==> src/rtl/fp_mul_pkg.sv <==
// Shared definitions for the real_mul datapath: per-format widths, iteration counts, FSM encoding.
// Macro FP_MUL_RADIX4_EN selects radix-4 recoding (two multiplier bits per iteration).
package fp_mul_pkg;

   typedef enum logic [1:0] {
      IDLE = 2'd0,
      BUSY = 2'd1,
      DONE = 2'd2
   } mul_state_e;

   localparam int unsigned MANT_WIDTH_SP = 24;
   localparam int unsigned MANT_WIDTH_DP = 53;
   localparam int unsigned PROD_WIDTH_SP = 2 * MANT_WIDTH_SP;
   localparam int unsigned PROD_WIDTH_DP = 2 * MANT_WIDTH_DP;

`ifdef FP_MUL_RADIX4_EN
   localparam int unsigned RADIX_STEP = 2;
`else
   localparam int unsigned RADIX_STEP = 1;
`endif

   localparam int unsigned ITER_SP = (MANT_WIDTH_SP + RADIX_STEP - 1) / RADIX_STEP;
   localparam int unsigned ITER_DP = (MANT_WIDTH_DP + RADIX_STEP - 1) / RADIX_STEP;

   function automatic int unsigned iter_count(input int unsigned mant_width);
      return (mant_width + RADIX_STEP - 1) / RADIX_STEP;
   endfunction

endpackage

==> src/rtl/fp_mul_step.sv <==
// One shift-add iteration on the partial-product register: hi += digit*A, then shift right by the radix step.
// Macro FP_MUL_RADIX4_EN selects radix-4 (digit in 0..3, 3A supplied precomputed).
module fp_mul_step
   import fp_mul_pkg::*;
#(
   parameter int unsigned MW = 24,
   parameter int unsigned MB = 24
)(
   input  logic [MW+MB-1:0] p,
   input  logic [MW-1:0]    a,
`ifdef FP_MUL_RADIX4_EN
   input  logic [MW+1:0]    a3,
`endif
   output logic [MW+MB-1:0] p_next
);

   localparam int unsigned SUM_W = MW + RADIX_STEP;

   logic [SUM_W-1:0] addend;
   logic [SUM_W-1:0] sum;

   always_comb begin
      addend = '0;
`ifdef FP_MUL_RADIX4_EN
      case (p[1:0])
         2'd1:    addend = {2'b00, a};
         2'd2:    addend = {1'b0, a, 1'b0};
         2'd3:    addend = a3;
         default: addend = '0;
      endcase
`else
      if (p[0]) addend = {1'b0, a};
`endif
      // hi stays below A, so hi + 3A fits in SUM_W bits and the shifted hi fits back in MW
      sum    = {{RADIX_STEP{1'b0}}, p[MW+MB-1:MB]} + addend;
      p_next = {sum, p[MB-1:RADIX_STEP]};
   end

endmodule

==> src/rtl/fp_mant_mul_seq.sv <==
// Iterative shift-add mantissa multiplier with valid/ready handshakes; exact unrounded product.
// Macro FP_MUL_RADIX4_EN selects radix-4 iteration (half the latency); results are identical.
module fp_mant_mul_seq
   import fp_mul_pkg::*;
#(
   parameter int unsigned IS_DOUBLE  = 0,
   parameter int unsigned MANT_WIDTH = (IS_DOUBLE != 0) ? MANT_WIDTH_DP : MANT_WIDTH_SP,
   parameter int unsigned PROD_WIDTH = 2 * MANT_WIDTH
)(
   input  logic                  clk,
   input  logic                  rst_n,
   input  logic                  in_valid,
   output logic                  in_ready,
   input  logic [MANT_WIDTH-1:0] mant_a,
   input  logic [MANT_WIDTH-1:0] mant_b,
   input  logic                  sign_a,
   input  logic                  sign_b,
   output logic                  out_valid,
   input  logic                  out_ready,
   output logic [PROD_WIDTH-1:0] product,
   output logic                  sign_out,
   output logic                  msb_set,
   output logic                  zero_flag
);

   localparam int unsigned ITER   = iter_count(MANT_WIDTH);
   localparam int unsigned MB     = ITER * RADIX_STEP;
   localparam int unsigned PW_EXT = MANT_WIDTH + MB;
   localparam int unsigned CNT_W  = $clog2(ITER);

   mul_state_e          state_q, state_d;
   logic                rdy_en_q;
   logic                load;
   logic [CNT_W-1:0]    cnt_q;
   logic [MANT_WIDTH-1:0] a_q;
   logic [PW_EXT-1:0]   p_q;
   logic [PW_EXT-1:0]   p_next;
   logic                sign_q;
`ifdef FP_MUL_RADIX4_EN
   logic [MANT_WIDTH+1:0] a3_q;
`endif

   fp_mul_step #(
      .MW (MANT_WIDTH),
      .MB (MB)
   ) u_step (
      .p      (p_q),
      .a      (a_q),
`ifdef FP_MUL_RADIX4_EN
      .a3     (a3_q),
`endif
      .p_next (p_next)
   );

   always_comb begin
      state_d   = state_q;
      in_ready  = 1'b0;
      out_valid = 1'b0;
      load      = 1'b0;
      case (state_q)
         IDLE: begin
            in_ready = rdy_en_q;
            if (in_valid && rdy_en_q) begin
               load    = 1'b1;
               state_d = BUSY;
            end
         end
         BUSY: if (cnt_q == '0) state_d = DONE;
         DONE: begin
            out_valid = 1'b1;
            if (out_ready) state_d = IDLE;
         end
         default: state_d = IDLE;
      endcase
   end

   // rdy_en_q keeps in_ready low until the first edge after reset release
   always_ff @(posedge clk or negedge rst_n) begin
      if (!rst_n) begin
         state_q  <= IDLE;
         rdy_en_q <= 1'b0;
      end else begin
         state_q  <= state_d;
         rdy_en_q <= 1'b1;
      end
   end

   always_ff @(posedge clk or negedge rst_n) begin
      if (!rst_n) begin
         cnt_q  <= '0;
         a_q    <= '0;
         p_q    <= '0;
         sign_q <= 1'b0;
`ifdef FP_MUL_RADIX4_EN
         a3_q   <= '0;
`endif
      end else if (load) begin
         cnt_q  <= CNT_W'(ITER - 1);
         a_q    <= mant_a;
         p_q    <= PW_EXT'(mant_b);
         sign_q <= sign_a ^ sign_b;
`ifdef FP_MUL_RADIX4_EN
         a3_q   <= {2'b00, mant_a} + {1'b0, mant_a, 1'b0};
`endif
      end else if (state_q == BUSY) begin
         p_q   <= p_next;
         cnt_q <= cnt_q - CNT_W'(1);
      end
   end

   assign product   = p_q[PROD_WIDTH-1:0];
   assign sign_out  = sign_q;
   assign msb_set   = product[PROD_WIDTH-1];
   assign zero_flag = (product == '0);

endmodule

==> config.mk <==
export PLATFORM = asap7
export DESIGN_NAME = fp_mant_mul_seq
export DESIGN_NICKNAME = d
export VERILOG_FILES = /design/src/rtl/fp_mul_pkg.sv /design/src/rtl/fp_mul_step.sv /design/src/rtl/fp_mant_mul_seq.sv
export SDC_FILE = /design/constraint.sdc
export NUM_CORES = 1
export LEC_CHECK = 0
export BUFFER_PORTS_ARGS = -buffer_cell BUFx2_ASAP7_75t_R
export CELL_PAD_IN_SITES_DETAIL_PLACEMENT = 1
export CELL_PAD_IN_SITES_GLOBAL_PLACEMENT = 1
export CORE_MARGIN = 2
export CORE_UTILIZATION = 46
export CORNER = BC
export CTS_CLUSTER_SIZE = 8
export DETAILED_ROUTE_END_ITERATION = 8
export PLACE_DENSITY = 0.89
export SLEW_MARGIN = 20
export SYNTH_ARGS = -nofsm -noshare
export SYNTH_HDL_FRONTEND = slang
export SYNTH_SLANG_ARGS = --single-unit
==> constraint.sdc <==
# times in ps, capacitances in fF
create_clock -name clk -period 370 [get_ports clk]
set_input_delay 18.5 -clock clk [delete_from_list [all_inputs] [get_ports clk]]
set_output_delay 18.5 -clock clk [all_outputs]
set_load 1 [all_outputs]
Yosys cells after proc, flatten, opt, wreduce, memory -nomap -nowiden
Index checks and enable logic that the tools add are counted.
Storage, ports and cells
  register bits: 81
  input bits: 54
  word-level logic and storage cells: 33
  output and inout bits: 53
Cells by class
  equality and inequality tests: 5
  bitwise operators: 1
  add/subtract/negate cells: 2
  reduce and logical (&&, ||, !) cells: 6
  mux-type cells: 13
Operator list (number)
  48-bit 2-to-1 mux: 2
  48-bit zero test: 1
  24-bit by 24-bit adder with 25-bit output: 1
  24-bit 2-to-1 mux: 1
  5-bit 2-to-1 mux: 2
  2-bit 2-to-1 mux: 3
  2-bit != test, second input constant: 3
  2-bit one-hot mux with 3 select lines: 1
  5-bit zero test: 1
  5-bit by 1-bit subtractor with 5-bit output, second input constant: 1
  1-bit 2-to-1 mux: 4
  3-bit AND reduction: 1
  2-bit by 1-bit == test with 1-bit output, second input constant: 1
  2-bit == test, second input constant: 1
  2-bit zero test: 1
  2-bit nonzero test: 1
  1-bit logical AND: 1
  1-bit XOR: 1

Logic depth before layout (Yosys ltp)
Gate-level depths: netlist of run 1.
  depth after elaboration: 4
  gate-level depth with buffers: 14
  gate-level depth less buffers: 11

Hierarchy
From an unflattened synthesis of run 1, not the netlist that was laid out.
Unflattened totals
  cell total of the unflattened synthesis: 744
  area, all modules: 93.764 um^2
Modules (own cells, without submodules)
  fp_mant_mul_seq: times used 1, cells each 371, sequential area each 30.705 um^2, area each 54.762 um^2
  fp_mul_step: times used 1, cells each 373, sequential area each 0.000 um^2, area each 39.002 um^2

Least setup slack after synthesis of run 1
No wires, ideal clock.
  path type: reg-to-reg
  start: register p_q[0] (netlist: product[0])
  end: register p_q[43] (netlist: product[43])
  clock period less this slack: 337.3 ps
  arrival time: 321.8 ps
  stages on the path, launching flop included: 15
  data required time: 354.5 ps
  setup time: 15.5 ps
  path buffers: 3
  path slack: 32.7 ps
  cells stage by stage: DFFASRHQNx1 BUFx6f BUFx3 BUFx2 OR3x1 INVx1 FAx1 AO221x1 NOR2x1 OA211x2 AO21x2 AO21x1 AO221x1 XNOR2x1 OAI22x1
On the way
  longest elaborated chain between the ends: 4
Ends and longest elaborated chain
  from (decl): RTL line fp_mant_mul_seq.sv:36  | logic [PW_EXT-1:0] p_q;
  from (signal assigned): RTL line fp_mant_mul_seq.sv:100  | p_q <= PW_EXT'(mant_b);
  from (signal assigned): RTL line fp_mant_mul_seq.sv:106  | p_q <= p_next;
  24-bit 2-to-1 mux: RTL line fp_mul_step.sv:32  | if (p[0]) addend = {1'b0, a};
  24-bit by 24-bit adder with 25-bit output: RTL line fp_mul_step.sv:35  | sum = {{RADIX_STEP{1'b0}}, p[MW+MB-1:MB]} + addend;
  48-bit 2-to-1 mux: RTL line fp_mant_mul_seq.sv:105  | end else if (state_q == BUSY) begin
  48-bit 2-to-1 mux: RTL line fp_mant_mul_seq.sv:97  | end else if (load) begin
Every way passes these cells. The select of a mux whose other input is x is not followed.
A chain may end at the register's enable or synchronous reset.

Worst setup path in the final report of run 1
Same ends and word-level chain as after synthesis.

==> metrics.md, run 1 <==
| Metric | Value |
|---|---|
| Status | `finished clean` |
| Largest family of logic cells by synthesized area | `compound AO/OA/AOI/OAI gates` |
| Hold WC Path Type | `in -> async` |
| IO buf count | `106` |
| Worst setup EP type | `flop` |
| Global-route wire length before repair | `~3.7 mm` |
| Final Slew Violations | `0` |
| Worst Skew | `about 4.0 ps` |
| Synthesized instance count | `560` |
| Largest net degree at the start of global routing | `46` |
| CTS Sinks | `81` |
| Detail Route Antenna Nets | `0` |
| LEAKAGE | `50.2 nW` |
| DRT iter0 DRCs | `240` |
| Yosys warning total | `1` |
| Post-CTS Setup Bufs | `0` |
| TritonRoute pass-1 iters | `4` |
| Clk slew on worst S/H paths | `between 20 and 25 ps` |
| Final setup fails | `0` |
| Final cycle utilization of the critical path | `82.3%` |
| Main synth FF type | `DFFASRHQNx1` |
| Dpl hpwl | `between 1.5 and 2 mm` |
| GRT Total Usage | `about a tenth` |
| Nets | `just under 900` |
| Area Overhead vs Synth | `25.9%` |
| Fill count | `1252` |
| Largest area contributor in the netlist | `DFFASRHQNx1` |
| Row count | `47` |
| TritonCTS clock tree | `done` |
| Setup slack after layout | `65.6 ps` |
| Worst vdd ir | `5.62 mV` |
| MaxCap Viol Count | `0` |
| Syn avg cell area | `0.140 um^2` |
| Number of global-route vias before repair | `6557` |
| Yosys top cell area share | `~40%` |
| Top post-synthesis cells by area | `DFFASRHQNx1, XNOR2x2, NOR2x1` |
| Fmax | `3280 MHz` |
| Starting density of the core | `47.6%` |
| #FFs+latches synth | `between 80 and 90` |
| Via count | `around 6900` |
| GPL Wtd Cong | `between 0.5 and 0.6` |
| Die Wd | `17.1 um` |
| Diode count | `0` |
| Wire length on M2 | `between 700 and 800 um` |
| Final Power | `2.52 mW` |
| Per-cell routed wire length | `2.66 um` |
| Synthesized-area fraction occupied by adder cells | `2.26%` |
| Final Hold Fails | `0` |
| Finished Core Util | `59.9%` |
| Core Area | `~170 um^2` |
| Slew Limit Headroom | `50.8%` |
| CTS HTree Levels | `3` |
| M4 routed WL | `303 um` |
| Simple-Gate Fraction of Synth Area | `between 10% and 20%` |
| Die Ht | `about 17 um` |
| M3 WL post-DR | `around 1.3 mm` |
| Worst slew pin tran | `157 ps` |
| Clock Latency Late Sink | `50 ps` |
| Crit path time final | `304 ps` |
| Die area | `291 um^2` |
| Routed WL | `2.45 mm` |
| CP Launch Type | `flop` |
| Count of unique library cells instantiated by Yosys | `36` |
| Root buf cell | `BUFx4` |
| Layout cell share with drive strength beyond 1 | `between 30% and 40%` |
| Most frequent cell after synthesis | `DFFASRHQNx1` |
| Pwr/cell area | `between 20000 and 30000 nW/um^2` |
| WS Path Type | `reg -> reg` |
| Sequential area share after synthesis | `between 30% and 40%` |
| I/O pin count | `107` |
| Complex-gate fraction of the synthesized area | `22.0%` |
| Total gr overflow | `0` |
| Final TNS setup | `0 ps` |
| Post-Syn Area | `~79 um^2` |
| DR vias/cell | `7.50` |
| DRC Markers | `0` |
| RSZ-0062 raised after global routing | `no` |
| Pre-CTS worst setup slack | `73.0 ps` |
| Worst-path maximum fanout | `23` |
| Clock Tree Buf Depth | `2` |
| CTS buffer count | `9` |
| Synth cell count leaders | `DFFASRHQNx1, INVx1, NOR2x1, AO21x1, AND3x1` |
| CTS resizes | `0` |
| Req. time, crit path | `404 ps` |
| Xor and xnor fraction of the mapped netlist area | `9.11%` |
| Crit path DAT | `338 ps` |
| FFs w/ async S/R, synth | `between 90% and 100%` |
-- per-layer routing --
metal | track usage, % | share of wire, %
M2 | 19.7 | 30
M3 | 22.8 | 53
M4 | 3.29 | 12
M5 | 2.84 | 4.1
M6 | 0.0645 | 0.041
M7 | 0.317 | 0.37
-- stage by stage --
step	hold WS, ps	instance area [um^2]	std cells
6_report	1.05	98.9	921
2_1_floorplan	1.60	82.1	641
4_1_cts	0.306	98.9	920
3_5_place_dp	33.6	90.2	810
5_1_grt	0.435	98.9	921
3_3_place_gp	33.3	90.2	810
-- power breakdown --
group	internal [mW]	switching, mW	total [mW]	leakage [nW]
Clock	0.0977	0.129	0.227	1.41
Sequential	0.560	0.239	0.799	9.28
Combinational	0.761	0.733	1.49	39.5
-- timing repair --
action / in CTS / in global routing
setup endpoints to repair: 0 / 0
endpoints found under the hold margin: 88 / 1
hold buffers: 94 / 1
-- worst paths after layout --
kind                             start     endpoint  slack [ps]  depth (start not counted)
max                         product[0]  product[43]          66                          9
min                              rst_n       a_q[3]           1                          2
max reg2reg                 product[0]  product[43]          66                          9
min reg2reg                product[23]  product[23]          44                          1
max in group asynchronous        rst_n      a_q[20]         271                          3
min in group clk             mant_a[6]       a_q[6]           3                          4
-- kinds of logic (layout without fill, tap and decap cells) --
kind of cell    Yosys count  count (layout)
simple gates            173             173
compound gates          145             145
buf+inv                 103             289
flops                    81              81
xor+xnor                 44              44
fa+ha+maj                13              13
other cells               1              82
-- cell usage in the layout, fill, tap and decap left out, types with 7 or more instances in the layout --
| cell | n |
|---|---|
| AO21x1 | 49 |
| NOR2x1 | 51 |
| AO32x1 | 8 |
| DFFASRHQNx1 | 81 |
| XNOR2x2 | 34 |
| AND3x1 | 48 |
| OA21x2 | 8 |
| XNOR2x1 | 7 |
| OAI21x1 | 15 |
| AO221x1 | 29 |
| OAI22x1 | 16 |
| TIEHIx1 | 82 |
| AND2x2 | 22 |
| OR3x1 | 12 |
| MAJx2 | 12 |
| BUFx4 | 9 |
| BUFx3 | 7 |
| NAND2x1 | 8 |
| BUFx2 | 201 |
| OR2x2 | 8 |
| AND4x1 | 17 |
| INVx1 | 64 |
-- critical path, stage by stage (launching register included) --
cell         delay (ps)
DFFASRHQNx1          60
BUFx3                35
NOR2x1               17
XNOR2x2              35
AO32x1               27
AO221x1              22
AO21x1               19
AO221x1              28
XNOR2x1              18
OAI22x1              11
-- flip-flops by register name, indices dropped and copies added (netlist names) --
register,cells
product,48
a_q,24
cnt_q,5
state_q,2
rdy_en_q,1
sign_out,1
-- final cells by class --
| type | instances | area (um^2) | share of cell area [%] |
|---|---|---|---|
| Clock buffer | 11 | 1.33 | 1.34 |
| Clock inverter | 5 | 0.452 | 0.457 |
| Inverter | 64 | 2.80 | 2.83 |
| Multi-Input combinational cell | 375 | 41.9 | 42.4 |
| Sequential cell | 81 | 30.7 | 31.0 |
| Tap cell | 94 | 2.74 | 2.77 |
| Tie cell | 82 | 3.59 | 3.63 |
| Timing Repair Buffer | 209 | 15.4 | 15.6 |
Power figures use the tool's default switching activity.
==> run 2: changes to the inputs <==
--- a/config.mk
+++ b/config.mk
@@ -5,6 +5,7 @@
 export SDC_FILE = /design/constraint.sdc
 export NUM_CORES = 1
 export LEC_CHECK = 0
+export ABC_AREA = 1
 export BUFFER_PORTS_ARGS = -buffer_cell BUFx2_ASAP7_75t_R
 export CELL_PAD_IN_SITES_DETAIL_PLACEMENT = 1
 export CELL_PAD_IN_SITES_GLOBAL_PLACEMENT = 1
==> constraint.sdc (replaced) <==
# times in ps, capacitances in fF
create_clock -name clk -period 285 [get_ports clk]
set_input_delay 14.25 -clock clk [delete_from_list [all_inputs] [get_ports clk]]
set_output_delay 14.25 -clock clk [all_outputs]
set_load 1 [all_outputs]
==> run 2 against run 1 <==
  * Clock skew fell by 0.30 ps
  * Sequential share of layout area fell by 2.5 points
  * Clock-buffer cell count decreased by 1
  * Cell area up 8.8%
  * Clock power increased by 30%
  * Die area is 4.4% higher
  * Total power is 33% higher
  * Critical path depth is 2 higher
  * First-iteration DRC count is 44% lower
  * Largest power group unchanged
==> metrics.md, run 2 <==
| Metric | Value |
|---|---|
| Req. time, crit path | `322 ps` |
| Routed WL | `2.43 mm` |
| CTS buffer count | `9` |
| Setup slack after layout | `roughly 16 ps` |
| Post-Syn Area | `83.1 um^2` |
| Crit-path cells | `BUFx3, NOR2x1, AND2x2, NOR2x1, NAND2x1, NOR2x1, AOI21x1, NAND2x1, AOI21x1, AND2x2, OAI21x1` |
| Final cycle utilization of the critical path | `94.4%` |
| Post-CTS Setup Bufs | `0` |
| IO buf count | `106` |
| Max FFs per register | `48` |
| FFs w/ async S/R, synth | `between 90% and 100%` |
| I/O pin count | `107` |
| Die Ht | `17.4 um` |
| Count of unique library cells instantiated by Yosys | `36` |
| WS Path Type | `reg -> reg` |
| Largest net degree at the start of global routing | `75` |
| Crit path time final | `269 ps` |
| DRC Markers | `0` |
| Worst slew pin tran | `161 ps` |
| Post-CTS Hold Fix Bufs | `129` |
| Top post-synthesis cells by area | `DFFASRHQNx1, NOR2x1, OAI21x1` |
| CP peak stage delay | `57 ps` |
| Worst path slowest cell | `DFFASRHQNx1` |
| Crit path DAT | `a little over 300 ps` |
| Final setup fails | `0` |
| Final TNS setup | `0 ps` |
| Post-DP Area | `95.9 um^2` |
| Pint | `1.78 mW` |
| Switching Power | `1.57 mW` |
| GRT Total Usage | `approximately 9.7%` |
| Die Wd | `17.4 um` |
| LEAKAGE | `54.8 nW` |
| Worst-path maximum fanout | `14` |
| Final Slew Violations | `0` |
| Synth cell count leaders | `NOR2x1, INVx1, DFFASRHQNx1, OAI21x1, NAND2x1` |
| Fmax | `3720 MHz` |
| CTS HTree Levels | `3` |
| Die area | `304 um^2` |
| Per-cell routed wire length | `2.33 um` |
| Diode count | `0` |
| GPL Wtd Cong | `0.588` |
| Crit-path leading delay family | `simple AND/OR/NAND/NOR gates` |
| Clk slew on worst S/H paths | `22 ps` |
| Total gr overflow | `0` |
| Root buf cell | `BUFx4` |
| CP most frequent cell | `NOR2x1` |
| DRT iter0 DRCs | `134` |
| TritonRoute pass-1 iters | `4` |
| Pre-CTS worst setup slack | `22.0 ps` |
| Commonest non-fill, non-tap cells in the layout | `BUFx2, NOR2x1, INVx1, TIEHIx1, DFFASRHQNx1` |
| Final Hold Fails | `0` |
| Layout cell share with drive strength beyond 1 | `36.1%` |
| Row count | `49` |
| Via count | `7174` |
| Buffers & Inverters on Critical Path | `1` |
| Global-route wire length before repair | `3.77 mm` |
| Synthesized instance count | `624` |
| Combinational Power Share | `63.4%` |
| Dpl hpwl | `1.66 mm` |
| Pwr/cell area | `31100 nW/um^2` |
| Yosys top cell area share | `a little under two fifths` |
| #FFs+latches synth | `81` |
| Detail Route Antenna Nets | `0` |
| Main synth FF type | `DFFASRHQNx1` |
| Starting density of the core | `approximately 47%` |
| Slew Limit Headroom | `roughly half` |
| CP Launch Type | `flop` |
| DR vias/cell | `6.87` |
| Worst setup EP type | `flop` |
| Finished Core Util | `61.0%` |
| Clock Latency Late Sink | `51 ps` |
| Sequential area share after synthesis | `36.9%` |
| Number of global-route vias before repair | `approximately 7000` |
| Post-route cell area | `108 um^2` |
| CTS resizes | `0` |
| Yosys warning total | `1` |
| Switching part of the total | `46.9%` |
| Clock Tree Buf Depth | `2` |
| Most frequent cell after synthesis | `NOR2x1` |
| Commonest non-fill, non-tap cell in the layout | `BUFx2` |
| CTS Sinks | `between 80 and 90` |
| Worst vdd ir | `8.45 mV` |
| Hold WC Path Type | `in -> async` |
| Syn avg cell area | `approximately 0.13 um^2` |
| MaxCap Viol Count | `0` |
| Clock power frac | `8.8%` |
| Largest area contributor in the netlist | `DFFASRHQNx1` |
| Status | `finished clean` |
| Core Area | `approximately 180 um^2` |
| RSZ-0062 raised after global routing | `no` |
| Area Overhead vs Synth | `29.5%` |
| TritonCTS clock tree | `done` |
| Worst Skew | `around 3.7 ps` |
| Final Power | `3.35 mW` |
| Nets | `997` |
| Seq pwr share | `27.8%` |
run 2: changes by cell type in the layout (fill, tap and decap cells not counted), sizes merged, moves of 27 or more:
cell / delta
NOR2: +45
NAND2: +43
BUF: +40
OAI21: +37
XNOR2: -35
AOI21: +27
run 2: kinds of logic (layout without fill, tap and decap cells):
logic type               after synthesis  in the layout  synth area share [%]
AO/OA/AOI/OAI                        165            165                  22.9
XOR/XNOR                              30             30                  5.86
adder cells (fa/ha/maj)                3              3                 0.561
buffers and inverters                111            353                  7.32
flip-flops                            81             81                  36.9
other                                  1             82                0.0526
AND/OR/NAND/NOR                      233            233                  26.3
run 2: area by class of cell:
type                    instances  area (um^2)
repair buffers                250         18.4
multi-input cells             431         46.3
fillers                      1391         68.8
clock buffers                  10         1.15
tie cells                      82         3.59
inverters                      87         3.82
clock inverters                 6        0.787
flip-flops and latches         81         30.7
well taps                      98         2.86
run 2: power by group through the flow:
stage / Clock (mW) / Sequential (mW) / Combinational [mW]
2_1_floorplan: 0 / 0.903 / 1.69
3_3_place_gp: 0 / 0.930 / 1.95
3_5_place_dp: 0 / 0.936 / 1.99
4_1_cts: 0.292 / 0.925 / 2.10
5_1_grt: 0.308 / 0.941 / 2.21
6_report: 0.296 / 0.931 / 2.13
run 2: worst paths after layout:
kind / from / end / slack [ps] / depth (start not counted)
worst max-delay path: product[0] / product[44] / 16 / 11
worst min-delay path: rst_n / a_q[12] / 1 / 3
worst max register to register: product[0] / product[44] / 16 / 11
worst min register to register: cnt_q[4] / cnt_q[4] / 42 / 1
max in group asynchronous: rst_n / product[22] / 217 / 4
min in group clk: mant_b[11] / product[11] / 2 / 4
run 2: per-stage QoR:
step           hold WS [ps]  std cells
2_1_floorplan         -2.65        705
3_3_place_gp           29.0        895
3_5_place_dp           29.2        895
4_1_cts               0.589       1040
5_1_grt             -0.0177       1045
6_report               1.10       1045
run 2: layer usage:
layer / GRT usage (%) / routed length, um
M3: 21.3 / 1280
M5: 3.65 / 128
M7: 0 / 0
M2: 19.2 / 797
M6: 0 / 0
M4: 2.46 / 227
run 2: worst reg2reg max path: stages (launching register included):
cell and delay (ps):
DFFASRHQNx1 57, BUFx3 35, NOR2x1 31, AND2x2 24, NOR2x1 14, NAND2x1 15, NOR2x1 16, AOI21x1 12
NAND2x1 12, AOI21x1 12, AND2x2 20, OAI21x1 9
